This design was run with modified .lib files in place of the original ASAP7 PDK's. Gate delays, capacitances and power were changed (see the excerpt below), so these are not the results of the original ASAP7. The PDK's .lef, .gds and wire RC files are unchanged.

File: src/rtl/piso_shift_register.sv
// -----------------------------------------------------------------------------
// piso_shift_register
//
// Purpose:
//   4-bit parallel-in / serial-out register that runs on its own timing.
//   There is no load or shift strobe.
//   A free-running 2-bit phase counter divides time into 4-cycle frames:
//     - phase 0: load {d3,d2,d1,d0}.
//     - phases 1..3: shift right by one bit.
//   Serial data leaves on out[0], LSB first.
//   Frames follow each other back to back, with no idle cycle between them.
//
// Ports:
//   clk      in   1  sole clock, rising-edge active
//   rst      in   1  asynchronous, active-high reset (out=0, phase=0)
//   d0..d3   in   1  parallel data bits; sampled only on phase-0 edges
//   out      out  4  registered shift state; out[0] is the serial output
//
// Configuration macro:
//   PISO_ROTATE_EN
//     - Defined: shift phases rotate right (the fill bit is out[0]).
//     - Undefined (default): the fill bit is 1'b0.
// -----------------------------------------------------------------------------
module piso_shift_register (
  input  logic       clk,
  input  logic       rst,
  input  logic       d0,
  input  logic       d1,
  input  logic       d2,
  input  logic       d3,
  output logic [3:0] out
);

  logic [1:0] phase_q;
  logic [1:0] phase_d;
  logic [3:0] shift_q;
  logic [3:0] shift_d;
  logic       fill_s;

  // Bit shifted into the MSB on shift phases.
`ifdef PISO_ROTATE_EN
  assign fill_s = shift_q[0];
`else
  assign fill_s = 1'b0;
`endif

  // Next-state logic: the phase counter wraps naturally at 2 bits.
  // Phase 0 reloads the register; every other phase shifts it.
  always_comb begin
    phase_d = phase_q + 2'd1;
    shift_d = shift_q;
    if (phase_q == 2'd0) begin
      shift_d = {d3, d2, d1, d0};
    end else begin
      shift_d = {fill_s, shift_q[3:1]};
    end
  end

  // State registers.
  // The asynchronous reset dominates any coincident clock edge.
  always_ff @(posedge clk or posedge rst) begin
    if (rst) begin
      phase_q <= 2'd0;
      shift_q <= 4'b0000;
    end else begin
      phase_q <= phase_d;
      shift_q <= shift_d;
    end
  end

  assign out = shift_q;

endmodule

File: config.mk
export PLATFORM = asap7
export DESIGN_NAME = piso_shift_register
export DESIGN_NICKNAME = d
export VERILOG_FILES = /design/src/rtl/piso_shift_register.sv
export SDC_FILE = /design/constraint.sdc
export NUM_CORES = 1
export LEC_CHECK = 0
export BUFFER_PORTS_ARGS = -buffer_cell BUFx2_ASAP7_75t_R
export CAP_MARGIN = 20
export CORE_AREA = 1.5 1.5 5.6 5.8
export CORNER = TC
export CTS_BUF_LIST = BUFx4_ASAP7_75t_R BUFx8_ASAP7_75t_R
export CTS_CLUSTER_DIAMETER = 25
export CTS_CLUSTER_SIZE = 24
export DETAILED_ROUTE_END_ITERATION = 6
export DIE_AREA = 0 0 7.1 7.3
export PLACE_DENSITY = 0.49
export SKIP_CTS_REPAIR_TIMING = 1
export SLEW_MARGIN = 20
export SYNTH_ARGS = -nofsm -noshare
export SYNTH_HDL_FRONTEND = slang
export SYNTH_SLANG_ARGS = --single-unit
export TC_NLDM_LIB_FILES = /design/modified/asap7sc7p5t_AO_RVT_TT_nldm_211120.lib /design/modified/asap7sc7p5t_INVBUF_RVT_TT_nldm_220122.lib /design/modified/asap7sc7p5t_OA_RVT_TT_nldm_211120.lib /design/modified/asap7sc7p5t_SIMPLE_RVT_TT_nldm_211120.lib /design/modified/asap7sc7p5t_SEQ_RVT_TT_nldm_220123.lib
File: constraint.sdc
# times in ps, capacitances in fF
create_clock -name clk -period 206 [get_ports clk]
set_input_delay 61.8 -clock clk [delete_from_list [all_inputs] [get_ports clk]]
set_output_delay 61.8 -clock clk [all_outputs]
set_load 2 [all_outputs]
File: asap7_excerpts/config.mk
# Some lines of asap7/config.mk
# A value set with ?= is a default, which the design's own settings replace.
export DONT_USE_CELLS          = *x1p*_ASAP7* *xp*_ASAP7*
export DONT_USE_CELLS          += SDF* ICG*
export MIN_ROUTING_LAYER       ?= M2
export MIN_CLK_ROUTING_LAYER   ?= M4
export MAX_ROUTING_LAYER       ?= M7
File: asap7_excerpts/tech.lef
# Some lines of asap7/lef/asap7_tech_1x_201209.lef
LAYER M1
  TYPE ROUTING ;
  DIRECTION VERTICAL ;
  PITCH 0.036 ;
  WIDTH 0.018 ;
END M1
LAYER M2
  TYPE ROUTING ;
  DIRECTION HORIZONTAL ;
  WIDTH 0.018 ;
  PITCH 0.045 0.036 ;
END M2
LAYER M3
  TYPE ROUTING ;
  DIRECTION VERTICAL ;
  PITCH 0.036 ;
  WIDTH 0.018 ;
END M3
LAYER M4
  TYPE ROUTING ;
  DIRECTION HORIZONTAL ;
  PITCH 0.048 ;
  WIDTH 0.024 ;
END M4
LAYER M5
  TYPE ROUTING ;
  DIRECTION VERTICAL ;
  PITCH 0.048 ;
  WIDTH 0.024 ;
END M5
LAYER M6
  TYPE ROUTING ;
  DIRECTION HORIZONTAL ;
  PITCH 0.064 ;
  WIDTH 0.032 ;
END M6
LAYER M7
  TYPE ROUTING ;
  DIRECTION VERTICAL ;
  PITCH 0.064 ;
  WIDTH 0.032 ;
  TYPE ROUTING ;
  DIRECTION VERTICAL ;
END M7
# Some lines of asap7/lef/asap7sc7p5t_28_R_1x_220121a.lef
SITE asap7sc7p5t
  CLASS CORE ;
  SIZE 0.054 BY 0.270 ;
END asap7sc7p5t
File: asap7_excerpts/setRC.tcl
# Some lines of asap7/setRC.tcl
# Resistance in kohm and capacitance in fF, per um of wire. Final timing uses extracted values instead.
set_layer_rc -layer M2 -resistance 4.62311E-02 -capacitance 1.84542E-01
set_layer_rc -layer M3 -resistance 3.63251E-02 -capacitance 1.53955E-01
set_layer_rc -layer M4 -resistance 2.03083E-02 -capacitance 1.89434E-01
set_layer_rc -layer M5 -resistance 1.93005E-02 -capacitance 1.71593E-01
set_layer_rc -layer M6 -resistance 1.18619E-02 -capacitance 1.76146E-01
set_layer_rc -layer M7 -resistance 1.25311E-02 -capacitance 1.47030E-01
set_wire_rc -signal -resistance 3.23151E-02 -capacitance 1.73323E-01
set_wire_rc -clock -resistance 5.13971E-02 -capacitance 1.44549E-01
File: asap7_excerpts/modified/cells.lib
/* Modified .lib (not the original ASAP7 values) */
/* Excerpt of the modified library that the flow read. It holds, for a selection of cell families,
   the type with the most total area after synthesis of run 1. Some cells of the worst setup path
   after synthesis of run 1 are included. Some of that path's arcs have their delay table, with only
   the index points near the path's slews and loads. The other tables are samples, cut to their
   first index points. All files have the units and conditions of the first. Everything else is left
   out. */
/* /design/modified/asap7sc7p5t_AO_RVT_TT_nldm_211120.lib (modified) */
library (asap7sc7p5t_AO_RVT_TT_nldm_211120) {
  delay_model : table_lookup;
  capacitive_load_unit (1,ff);
  leakage_power_unit : "1pW";
  time_unit : "1ps";
  voltage_unit : "1V";
  input_threshold_pct_fall : 50;
  input_threshold_pct_rise : 50;
  nom_voltage : 0.7;
  output_threshold_pct_fall : 50;
  output_threshold_pct_rise : 50;
  slew_lower_threshold_pct_fall : 10;
  slew_lower_threshold_pct_rise : 10;
  slew_upper_threshold_pct_fall : 90;
  slew_upper_threshold_pct_rise : 90;
  lu_table_template (delay_template_7x7_x1) {
    variable_1 : input_net_transition;
    variable_2 : total_output_net_capacitance;
  }
  power_lut_template (power_template_7x7_x1) {
    variable_1 : input_transition_time;
    variable_2 : total_output_net_capacitance;
  }
  cell (AOI21x1_ASAP7_75t_R) {
    area : 0.11664;
    leakage_power () {
      value : 179.012;
    }
    pin (Y) {
      direction : output;
      function : "(!A1 * !B) + (!A2 * !B)";
      timing () {
        related_pin : "A1";
        timing_sense : negative_unate;
        timing_type : combinational;
        cell_rise (delay_template_7x7_x1) {
          index_1 ("5, 10");
          index_2 ("0.36, 0.72");
          values ( \
            "4.52319, 5.36909", \
            "5.21362, 6.05149" \
          );
        }
      }
      internal_power () {
        related_pin : "B";
        when : "(!A1 * !A2)";
        rise_power (power_template_7x7_x1) {
          index_1 ("5, 10");
          index_2 ("0.36, 0.72, 1.44");
          values ( \
            "0.228291, 0.231844, 0.236178", \
            "0.223121, 0.227539, 0.231536" \
          );
        }
      }
    }
    pin (A1) {
      direction : input;
      capacitance : 1.60203;
      rise_capacitance : 1.58232;
      fall_capacitance : 1.60203;
    }
    pin (A2) {
      direction : input;
      capacitance : 1.38714;
      rise_capacitance : 1.38714;
      fall_capacitance : 1.38595;
    }
    pin (B) {
      direction : input;
      capacitance : 1.63349;
      rise_capacitance : 1.63349;
      fall_capacitance : 1.63066;
    }
  }
}
/* /design/modified/asap7sc7p5t_INVBUF_RVT_TT_nldm_220122.lib (modified) */
library (asap7sc7p5t_INVBUF_RVT_TT_nldm_211120) {
  lu_table_template (delay_template_7x7_x1) {
    variable_1 : input_net_transition;
    variable_2 : total_output_net_capacitance;
  }
  power_lut_template (power_template_7x7_x1) {
    variable_1 : input_transition_time;
    variable_2 : total_output_net_capacitance;
  }
  cell (INVx1_ASAP7_75t_R) {
    area : 0.04374;
    leakage_power () {
      value : 48.0893;
    }
    pin (Y) {
      direction : output;
      function : "!A";
      timing () {
        related_pin : "A";
        timing_sense : negative_unate;
        timing_type : combinational;
        cell_rise (delay_template_7x7_x1) {
          index_1 ("20, 40, 80");
          index_2 ("0.72, 1.44, 2.88");
          values ( \
            "11.1295, 14.6579, 20.318", \
            "15.0623, 19.8707, 27.1067", \
            "20.2404, 26.9984, 37.1911" \
          );
        }
      }
      internal_power () {
        related_pin : "A";
        rise_power (power_template_7x7_x1) {
          index_1 ("5, 10");
          index_2 ("0.72, 1.44");
          values ( \
            "0.102124, 0.104796", \
            "0.0976391, 0.10016" \
          );
        }
      }
    }
    pin (A) {
      direction : input;
      capacitance : 0.638526;
      rise_capacitance : 0.638526;
      fall_capacitance : 0.638236;
    }
  }
}
/* /design/modified/asap7sc7p5t_SIMPLE_RVT_TT_nldm_211120.lib (modified) */
library (asap7sc7p5t_SIMPLE_RVT_TT_nldm_211120) {
  lu_table_template (delay_template_7x7_x1) {
    variable_1 : input_net_transition;
    variable_2 : total_output_net_capacitance;
  }
  cell (AND2x4_ASAP7_75t_R) {
    area : 0.1458;
    leakage_power () {
      value : 299.573;
    }
    pin (Y) {
      direction : output;
      function : "(A * B)";
      timing () {
        related_pin : "A";
        timing_sense : positive_unate;
        timing_type : combinational;
        cell_rise (delay_template_7x7_x1) {
          index_1 ("5, 10");
          index_2 ("2.88, 5.76");
          values ( \
            "10.1024, 12.0067", \
            "10.7444, 12.6525" \
          );
        }
      }
    }
    pin (A) {
      direction : input;
      capacitance : 1.14556;
      rise_capacitance : 1.14556;
      fall_capacitance : 1.12016;
    }
    pin (B) {
      direction : input;
      capacitance : 1.10479;
      rise_capacitance : 1.1037;
      fall_capacitance : 1.10479;
    }
  }
  cell (TIEHIx1_ASAP7_75t_R) {
    area : 0.04374;
    leakage_power () {
      value : 1.34155;
    }
    pin (H) {
      direction : output;
      function : "1";
    }
  }
  cell (XOR2x1_ASAP7_75t_R) {
    area : 0.17496;
    leakage_power () {
      value : 375.955;
    }
    pin (Y) {
      direction : output;
      function : "(A * !B) + (!A * B)";
      timing () {
        related_pin : "A";
        timing_sense : positive_unate;
        timing_type : combinational;
        when : "!B";
        cell_rise (delay_template_7x7_x1) {
          index_1 ("5, 10, 20");
          index_2 ("0.72, 1.44, 2.88");
          values ( \
            "14.2673, 16.8841, 21.7576", \
            "15.6865, 18.252, 23.1414", \
            "18.3547, 20.8946, 25.7673" \
          );
        }
      }
    }
    pin (A) {
      direction : input;
      capacitance : 1.519;
      rise_capacitance : 1.519;
      fall_capacitance : 1.50278;
    }
    pin (B) {
      direction : input;
      capacitance : 1.52258;
      rise_capacitance : 1.52258;
      fall_capacitance : 1.4808;
    }
  }
}
/* /design/modified/asap7sc7p5t_SEQ_RVT_TT_nldm_220123.lib (modified) */
library (asap7sc7p5t_SEQ_RVT_TT_nldm_220123) {
  lu_table_template (delay_template_7x7) {
    variable_1 : input_net_transition;
    variable_2 : total_output_net_capacitance;
  }
  power_lut_template (passive_power_template_7x1) {
    variable_1 : input_transition_time;
  }
  cell (DFFASRHQNx1_ASAP7_75t_R) {
    area : 0.37908;
    leakage_power () {
      value : 291.441;
    }
    pin (QN) {
      direction : output;
      function : "IQN";
      timing () {
        related_pin : "CLK";
        timing_sense : non_unate;
        timing_type : rising_edge;
        cell_fall (delay_template_7x7) {
          index_1 ("5, 10, 20");
          index_2 ("1.44, 2.88, 5.76");
          values ( \
            "45.3437, 52.4286, 62.9033", \
            "46.6892, 53.7774, 64.2521", \
            "49.3092, 56.3988, 66.8754" \
          );
        }
      }
    }
    pin (CLK) {
      direction : input;
      capacitance : 0.712864;
      rise_capacitance : 0.712864;
      fall_capacitance : 0.710088;
      internal_power () {
        when : "(!D * !RESETN * !SETN * !QN)";
        rise_power (passive_power_template_7x1) {
          index_1 ("5, 10, 20");
          values ( \
            "0.224292, 0.221851, 0.217752" \
          );
        }
      }
    }
    pin (D) {
      direction : input;
      capacitance : 0.864986;
      rise_capacitance : 0.864986;
      fall_capacitance : 0.860483;
    }
    pin (RESETN) {
      direction : input;
      capacitance : 1.13928;
      rise_capacitance : 1.13928;
      fall_capacitance : 1.13548;
    }
    pin (SETN) {
      direction : input;
      capacitance : 1.66235;
      rise_capacitance : 1.65895;
      fall_capacitance : 1.66235;
    }
    ff (IQN,IQNN) {
      clear : "!SETN";
      clocked_on : "CLK";
      next_state : "!D";
      preset : "!RESETN";
    }
  }
}
Results with the modified .lib:
Word level (Yosys, flattened, before mapping)
Cells that the tools add are included.
{ "op_classes": {"add_sub_neg": 1, "mul": 0, "div": 0, "n_lt_le_gt_ge": 0, "eq_ne": 0, "shifts": 0, "muxes": 1, "bitwise_logic": 0, "n_reduce_logical": 1} }
{ "ops": {"columns": ["operator", "count"], "rows": [
  ["$mux 4", 1],
  ["$add 2x1->2 const B", 1],
  ["$logic_not 2->1", 1]
]} }
{ "word_totals": {"regBits": 6, "latch_bits": 0, "mem_bits_rw": 0, "romBits": 0, "out_inout_bits": 4, "elab_cells": 5, "mem_count": 0} }

Depth between registers and ports, before layout
Gate-level depths: netlist of run 1.
{ "logic_depth": {"word_depth": 2, "mapped_depth": 2, "depth_no_buf": 2} }

Worst setup path after synthesis of run 1
Ideal clock, no wire load.
{ "synth_timing": {"kind": "register to output", "start": "register shift_q[1], in the netlist out[1]", "end": "output port out[1]", "arrival_time_ps": 66.8, "t_required_ps": 144.2, "slack_ps": 77.4, "stages_incl_launch_ff": 2, "path_buffers": 0, "cell_sequence": "DFFASRHQNx1 INVx1"} }
{ "synth_lines": {"columns": ["element", "line", "text"], "rows": [
  ["start: declaration", "36", "logic [3:0] shift_q;"],
  ["start signal: assignment", "67", "shift_q <= shift_d;"],
  ["end: declaration", "31", "output logic [3:0] out"]
]} }
No word-level cell between the ends.

Worst setup path after layout of run 1
{ "layout_timing": {"start": "register shift_q[3], in the netlist out[3]", "end": "output port out[3]"} }
No word-level cell between the ends.

Use of the excerpt's cells after synthesis of run 1
{ "synth_cell_usage": {"columns": ["lib_cell", "count", "total_area_um2"], "rows": [
  ["DFFASRHQNx1", 6, 2.274],
  ["AOI21x1", 3, 0.350],
  ["INVx1", 5, 0.219],
  ["XOR2x1", 1, 0.175],
  ["AND2x4", 1, 0.146],
  ["TIEHIx1", 1, 0.044],
  ["types not in the excerpt (2)", 4, 0.350],
  ["total", 21, 3.558]
]} }

Cell delays on the worst setup path before layout of run 1
Ideal clock, no wire load.
{ "synth_path_start": {"kind": "register to output", "launch_clock_arrival_ps": 0.0} }
{ "synth_path_arcs": {"columns": ["lib_cell", "arc", "edge_in_out", "input_transition_ps", "fanout", "load_fF", "cell_delay_ps", "t_out_ps"], "rows": [
  ["DFFASRHQNx1", "CLK -> QN", "rise -> fall", 0.0, 2, 2.27, 48.1, 48.1],
  ["INVx1", "A -> Y", "fall -> rise", 26.3, 1, 2.00, 18.7, 66.8]
]} }
{ "synth_path_end": {"arrival_time_ps": 66.8, "t_required_ps": 144.2, "slack_ps": 77.4} }

Results with the modified .lib:
==> results of run 1 <==
-- area by class of cell --
class                   count  area share, %
repair buffers              9           11.7
multi-input cells           9           18.2
well taps                  30           15.6
clock buffers               3           5.45
inverters                   5           3.90
flip-flops and latches      6           40.5
tie cells                   6           4.68
-- worst min path at each step --
stage | slack, ps | cells after the start | end
6_report | 41 | 2 | out[3]$_DFF_PP0_
5_1_grt | 41 | 2 | out[3]$_DFF_PP0_
2_1_floorplan | 50 | 2 | out[0]$_DFF_PP0_
3_3_place_gp | 51 | 2 | out[2]$_DFF_PP0_
4_1_cts | 41 | 2 | out[3]$_DFF_PP0_
3_5_place_dp | 52 | 2 | out[2]$_DFF_PP0_
-- worst max-delay path, stage by stage (launching register included) --
cell,delay (ps)
DFFASRHQNx1,51
INVx1,13
BUFx2,14
-- registers in the layout, indices dropped and copies added, names as in the netlist --
register,flops
out,4
phase_q,2
-- where the power goes --
group	switching, W	internal [W]
registers	0.000000939	0.0000236
logic	0.00000474	0.00000347
clock network	0.0000166	0.0000293
-- synth_stat cells --
cell type / number
AND2x4: 1
AND3x1: 1
AO21x1: 3
AOI21x1: 3
DFFASRHQNx1: 6
INVx1: 5
TIEHIx1: 1
XOR2x1: 1
-- layer usage --
layer  wire, um  track usage (%)  vias to the layer above
M7            0                0                        -
M6            0                0                        0
M5            4             1.36                        0
M4            6             1.30                        4
M3           21             2.71                       18
M2           29             3.61                      115
M1            -                -                       90
-- stage by stage --
step	total power [W]	hold slack, ps	utilization, %
floorplan	0.0000293	50.5	-
global placement	0.0000331	51.2	32.4
detailed placement	0.0000332	52.1	32.4
CTS	0.0000794	41.2	34.2
global route	0.0000816	40.8	34.2
finish	0.0000788	41.2	34.2
-- kinds of logic after synthesis --
family                    after synthesis  synth area share, %
AOI/OAI and AO/OA                       6                 17.2
xor gates and xnor gates                1                 4.92
buffers and inverters                   5                 6.15
DFF                                     6                 63.9
other                                   1                 1.23
and+or+nand+nor                         2                 6.56
==> impl_metrics.json, run 1 <==
{
  "skew_ps": 0.961,
  "slew_headroom_pct": 77.2,
  "ys.warnings.count": 1,
  "worst_slack_ps": 37.5,
  "hold_viol": 0,
  "mostFrequentLayoutCells": "BUFx2, DFFASRHQNx1, TIEHIx1, INVx1",
  "drive_above_1_share_pct": 34.2,
  "grt_pass1_vias": 251,
  "avgSynthCellArea_sq_um": 0.169,
  "final_cell_area_sq_um": 5.61,
  "setup_viol": 0,
  "r2r_slack_ps": 89,
  "cts_sinks": 6,
  "dp.cells": 65,
  "regArea_sq_um": 2.27,
  "ir_worst_vdd_v": 0.00278,
  "placed_area_sq_um": 5.31,
  "port_buffers": 9,
  "coreArea_sq_um": 16.4,
  "hold_class": "input port to flip-flop",
  "cts.htree.levels": 1,
  "fin_tns_setup_ps": 0,
  "finalNonFillerCells": 68,
  "synth_area_sq_um": 3.56,
  "fillers": 91,
  "slew_violations": 0,
  "nets": 46,
  "drtIter0Drc": 4,
  "grt_max_degree": 8,
  "synth_top_cell_by_area": "DFFASRHQNx1",
  "ys_top_cells_by_area": "DFFASRHQNx1, AOI21x1, AO21x1",
  "startpoint": "out[3]$_DFF_PP0_",
  "grtUsageTotal_pct": 1.79,
  "timing.rr.start": "phase_q[0]$_DFF_PP0_",
  "die_area_sq_um": 51.8,
  "ys_seq_elements": 6,
  "cts_root_buf": "BUFx4",
  "viasPerCell": 3.34,
  "reg2reg_depth": 1,
  "cp.required_ps": 144,
  "overflow": 0,
  "fin_crit_ps": 168,
  "cts_buffers": 3,
  "dp_slack_ps": 67.2,
  "min_period_over_period_pct": 81.8,
  "vias": 227,
  "path_class": "flip-flop to primary output",
  "status": "finished clean",
  "min-delay-start": "d3",
  "startpoint_type": "flip-flop",
  "start_util_pct": 21.7,
  "antennaDiodeCount": 0,
  "cts_tree": "done",
  "drt_wl_total_um": 62,
  "path_clk_slew_ps": 8,
  "die_h_um": 7.30,
  "power.density_nw_per_um2": 14000,
  "area_growth_pct": 57.8,
  "yosysSeqAreaShare_pct": 63.9,
  "synth_top_area_share_pct": 63.9,
  "num_rows": 15,
  "setup.worst_path.end": "out[3]",
  "drc": 0,
  "dp_hpwl_um": 52.8,
  "ctsLongestPathBuffers": 2,
  "ios": 10,
  "cellLeakagePower_nw": 3.72,
  "final_common_cell": "BUFx2",
  "gp_congestion": 0.457,
  "wire_per_inst_um": 0.912,
  "die_w_um": 7.10,
  "r2r-end": "phase_q[1]$_DFF_PP0_",
  "rsz0062_at_grt": "false",
  "clkLatencyLatePin_ps": 28,
  "grt_pass1_wl_um": 105,
  "crit_path_end_kind": "primary output",
  "drv_cap": 0,
  "ys_types": 8,
  "max_freq_mhz": 5940,
  "ant_nets": 0,
  "cp.arrival_ps": 107,
  "worst_pin_slew_ps": 73.0,
  "multiInputGateArea_sq_um": 1.02,
  "synth_cells": 21,
  "critPathMaxFanout": 2,
  "firstDrtPassIters": 2
}
No activity file was read; power rests on OpenSTA's default activity.
==> run 2: changes to the inputs <==
- ABC_AREA: unset -> 1
- PLACE_DENSITY: 0.49 -> 0.52
- clock period: 206 -> 160 ps (I/O delays scaled with it)
Results with the modified .lib:
==> impl_metrics.json, run 2 <==
{
  "status": "finished clean",
  "cts_root_buf": "BUFx4",
  "wire_per_inst_um": 0.873,
  "m4WireLength_um": 5,
  "largest_reg_flops": 4,
  "ctsLongestPathBuffers": 2,
  "max_freq_mhz": 6660,
  "grt_pass1_vias": 258,
  "yosysSeqAreaShare_pct": 55.5,
  "wl_m2_um": 21,
  "grtUsageTotal_pct": 1.74,
  "final_cell_area_sq_um": 5.95,
  "skew_ps": 0.975,
  "drt_wl_total_um": 62,
  "placed_area_sq_um": 5.64,
  "utilization_pct": 36.3,
  "coreArea_sq_um": 16.4,
  "vias": 237,
  "total_power_w": 0.000101,
  "dp_hpwl_um": 52.9,
  "mostFrequentLayoutCells": "BUFx2, DFFASRHQNx1, TIEHIx1, INVx1",
  "die_w_um": 7.10,
  "cp.required_ps": 112,
  "path_class": "flip-flop to primary output",
  "cts_tree": "done",
  "synth_top_cell_by_area": "DFFASRHQNx1",
  "synthTopCellsByCount": "DFFASRHQNx1, INVx1, AO21x1, NAND2x1, NAND3x1",
  "firstDrtPassIters": 2,
  "path_clk_slew_ps": 8,
  "cts_sinks": 6,
  "hold_viol": 0,
  "slew_headroom_pct": 76.0,
  "ys_top_cells_by_area": "DFFASRHQNx1, NAND3x1, BUFx6f",
  "fin_crit_ps": 150,
  "viasPerCell": 3.34,
  "drtIter0Drc": 1,
  "overflow": 0,
  "ys.warnings.count": 1,
  "max_stage_delay_ps": 48,
  "drc": 0,
  "cp.arrival_ps": 102,
  "start_util_pct": 25.0,
  "hold_class": "input port to flip-flop",
  "antennaDiodeCount": 0,
  "grt_max_degree": 9,
  "synth_flop_cell": "DFFASRHQNx1",
  "crit_path_end_kind": "primary output",
  "drive_above_1_share_pct": 31.7,
  "synth_cells": 25,
  "startpoint_type": "flip-flop",
  "ys_seq_elements": 6,
  "die_h_um": 7.30,
  "cts_buffers": 3,
  "synth_area_sq_um": 4.10,
  "wl_m3_um": 27,
  "ys_types": 9,
  "nets": 49,
  "setup_viol": 0,
  "synth_top_area_share_pct": 55.5,
  "rsz0062_at_grt": "false",
  "gp_congestion": 0.457,
  "port_buffers": 9,
  "worst_pin_slew_ps": 76.8,
  "clkLatencyLatePin_ps": 28,
  "final_common_cell": "BUFx2",
  "drv_cap": 0,
  "cts.htree.levels": 1,
  "path_cells": "INVx1 > BUFx2",
  "ios": 10,
  "synth_most_common_cell": "DFFASRHQNx1",
  "ir_worst_vdd_v": 0.00331,
  "die_area_sq_um": 51.8,
  "fin_tns_setup_ps": 0,
  "power.density_nw_per_um2": 17000,
  "min_period_over_period_pct": 93.8,
  "cellLeakagePower_nw": 4.18,
  "critPathMaxFanout": 2,
  "ant_nets": 0,
  "critical-path-slowest-cell": "DFFASRHQNx1",
  "num_rows": 15,
  "grt_pass1_wl_um": 104,
  "async_flop_share_pct": 100,
  "slew_violations": 0,
  "area_growth_pct": 45.2,
  "avgSynthCellArea_sq_um": 0.164
}
run 2: area by class of cell:
| cell class | count | area, sq um |
|---|---|---|
| timing repair buffer | 10 | 0.744 |
| inverter | 5 | 0.219 |
| sequential | 6 | 2.27 |
| tie | 6 | 0.262 |
| fill | 87 | 10.5 |
| clock buffer | 3 | 0.306 |
| tap | 30 | 0.875 |
| multi-input combinational | 11 | 1.27 |
run 2: path summary, 6_finish.rpt:
kind,startpoint,endpoint,slack (ps),cells past startpoint
min in group asynchronous,rst,out[1]$_DFF_PP0_,35,2
max in group asynchronous,rst,phase_q[0]$_DFF_PP0_,112,2
hold / removal,d3,out[3]$_DFF_PP0_,28,2
setup reg to reg,phase_q[0]$_DFF_PP0_,out[1]$_DFF_PP0_,40,3
setup / recovery,out[3]$_DFF_PP0_,out[3],10,2
hold reg to reg,out[2]$_DFF_PP0_,out[1]$_DFF_PP0_,48,2
run 2: where the power goes:
part           switching [W]  total [W]  internal (W)
clock network      0.0000215  0.0000593     0.0000378
registers        0.000000885  0.0000313     0.0000304
logic             0.00000638  0.0000108    0.00000441
total              0.0000288   0.000101     0.0000726
run 2: through the flow:
| step | hold slack (ps) | cells | setup WS [ps] |
|---|---|---|---|
| 3_3_place_gp | 47.5 | 68 | 36.8 |
| 6_report | 27.9 | 71 | 9.90 |
| 3_5_place_dp | 47.7 | 68 | 36.5 |
| 5_1_grt | 27.2 | 71 | 4.49 |
| 4_1_cts | 27.6 | 71 | 8.10 |
| 2_1_floorplan | 40.9 | 30 | 50.5 |
run 2: routing by layer:
layer  vias up  part of all wire (%)  GRT usage, %
M1          98                     -             -
M2         120                    34          2.89
M3          12                    44          3.03
M4           7                   8.1         0.568
M5           0                    11          2.29
M6           0                     0             0
M7           -                     0             0
run 2: worst max-delay path, delay by kind of cell (launching register included):
kind                   cells  cell delay (ps)
buffers and inverters      2               26
DFF                        1               48
run 2: logic make-up after synthesis:
logic type                after synthesis  share of synthesized area, %
AOI/OAI and AO/OA                       3                          6.41
buffers and inverters                   7                          12.5
xor gates and xnor gates                1                          4.27
and+or+nand+nor                         7                          20.3
other                                   1                          1.07
DFF                                     6                          55.5
==> run 3: changes to the inputs <==
- REMOVE_ABC_BUFFERS: unset -> 1
Results with the modified .lib:
==> impl_metrics.json, run 3 (synthesized netlist as in run 2, its figures left out) <==
{
  "die_w_um": 7.10,
  "cts_root_buf": "BUFx4",
  "setup_viol": 0,
  "cts_tree": "done",
  "max_freq_mhz": 6670,
  "coreArea_sq_um": 16.4,
  "r2r_slack_ps": 37,
  "rsz0062_at_grt": "false",
  "p_int_w": 0.0000726,
  "path_class": "flip-flop to primary output",
  "skew_ps": 0.827,
  "drive_above_1_share_pct": 33.3,
  "firstDrtPassIters": 2,
  "cts_buffers": 3,
  "m4WireLength_um": 1,
  "status": "finished clean",
  "mostFrequentLayoutCells": "BUFx2, DFFASRHQNx1, TIEHIx1, INVx1",
  "critPathMaxFanout": 2,
  "min_to": "out[3]$_DFF_PP0_",
  "slew_violations": 0,
  "num_rows": 15,
  "total_power_w": 0.000101,
  "startpoint_type": "flip-flop",
  "viasPerCell": 3.60,
  "final_common_cell": "BUFx2",
  "wl_m2_um": 21,
  "fin_tns_setup_ps": 0,
  "switchingPower_w": 0.0000282,
  "pwr-share-comb_pct": 10.7,
  "cts.htree.levels": 1,
  "drtIter0Drc": 8,
  "whs_ps": 27.6,
  "grt_pass1_vias": 267,
  "holdPathStages": 2,
  "die_h_um": 7.30,
  "antennaDiodeCount": 0,
  "reg2reg_depth": 3,
  "die_area_sq_um": 51.8,
  "largest_reg_flops": 4,
  "r2r-end": "out[2]$_DFF_PP0_",
  "power.clock.fraction_pct": 58.2,
  "power.density_nw_per_um2": 16700,
  "fin_crit_ps": 150,
  "ir_worst_vdd_v": 0.00341,
  "swShare_pct": 28.0,
  "cp.required_ps": 112,
  "dp_hpwl_um": 53.3,
  "drt_wl_total_um": 60,
  "crit_path_end_kind": "primary output",
  "grt_max_degree": 9,
  "port_buffers": 9,
  "min_period_over_period_pct": 93.8,
  "wire_per_inst_um": 0.833,
  "nets": 50,
  "vias": 259,
  "path_clk_slew_ps": 8,
  "start_util_pct": 25.0,
  "placed_area_sq_um": 5.73,
  "timing.rr.start": "phase_q[0]$_DFF_PP0_",
  "min-delay-start": "d3",
  "ant_nets": 0,
  "clkLatencyLatePin_ps": 28,
  "cp.arrival_ps": 102,
  "area_growth_pct": 47.3,
  "cellLeakagePower_nw": 4.42,
  "final_cell_area_sq_um": 6.04,
  "gp_congestion": 0.457,
  "wl_m3_um": 25,
  "worst_pin_slew_ps": 69.6,
  "hold_viol": 0,
  "p_seq_share_pct": 31.1,
  "drv_cap": 0,
  "cts_sinks": 6,
  "grt_pass1_wl_um": 102,
  "slew_headroom_pct": 78.3,
  "drc": 0,
  "overflow": 0,
  "ios": 10,
  "hold_class": "input port to flip-flop",
  "ctsLongestPathBuffers": 2,
  "grtUsageTotal_pct": 1.79
}
-- run 3: cell count changes in the layout (fill, tap and decap cells not counted), sizes merged --
cell / previous run / this run
BUF: 13 / 14
-- run 3: routing by layer --
metal	vias up	GRT usage [%]	part of all wire, %
M1	100	-	-
M2	137	2.68	35
M3	13	2.96	42
M4	9	0.487	1.7
M5	0	2.97	20
M6	0	0	0
M7	-	0	0
-- run 3: worst max-delay path by stage --
stage                          from                    to  slack (ps)  depth (start not counted)
5_1_grt            out[3]$_DFF_PP0_                out[3]           6                          2
3_3_place_gp   phase_q[0]$_DFF_PP0_      out[1]$_DFF_PP0_          38                          3
4_1_cts            out[1]$_DFF_PP0_                out[1]          10                          2
6_report           out[2]$_DFF_PP0_                out[2]          10                          2
3_5_place_dp   phase_q[0]$_DFF_PP0_      out[1]$_DFF_PP0_          38                          3
2_1_floorplan  phase_q[0]$_DFF_PP0_  phase_q[1]$_DFF_PP0_          38                          1
-- run 3: area by class of cell --
type	count	area, sq um
tie cells	6	0.262
multi-input cells	11	1.27
clock buffers	3	0.306
inverters	5	0.219
fillers	93	10.4
repair buffers	11	0.831
flip-flops and latches	6	2.27
well taps	30	0.875
-- run 3: worst max-delay path: stages (launching register included) --
cell and delay (ps):
DFFASRHQNx1 48, INVx1 12, BUFx2 13
-- run 3: power by group through the flow --
stage | combinational [W] | sequential [W] | clock [W]
after CTS | 0.0000110 | 0.0000313 | 0.0000592
after detailed placement | 0.0000109 | 0.0000317 | 0
after floorplan | 0.00000593 | 0.0000315 | 0
after global routing | 0.0000114 | 0.0000314 | 0.0000621
final | 0.0000108 | 0.0000313 | 0.0000587
after global placement | 0.0000109 | 0.0000316 | 0
-- run 3: metrics by stage --
step	std cells	setup slack [ps]	utilization (%)
after floorplan	28	38.2	-
after global placement	69	38.4	34.9
after detailed placement	69	37.8	34.9
after CTS	72	10.1	36.8
after global routing	72	6.00	36.8
final	72	9.96	36.8
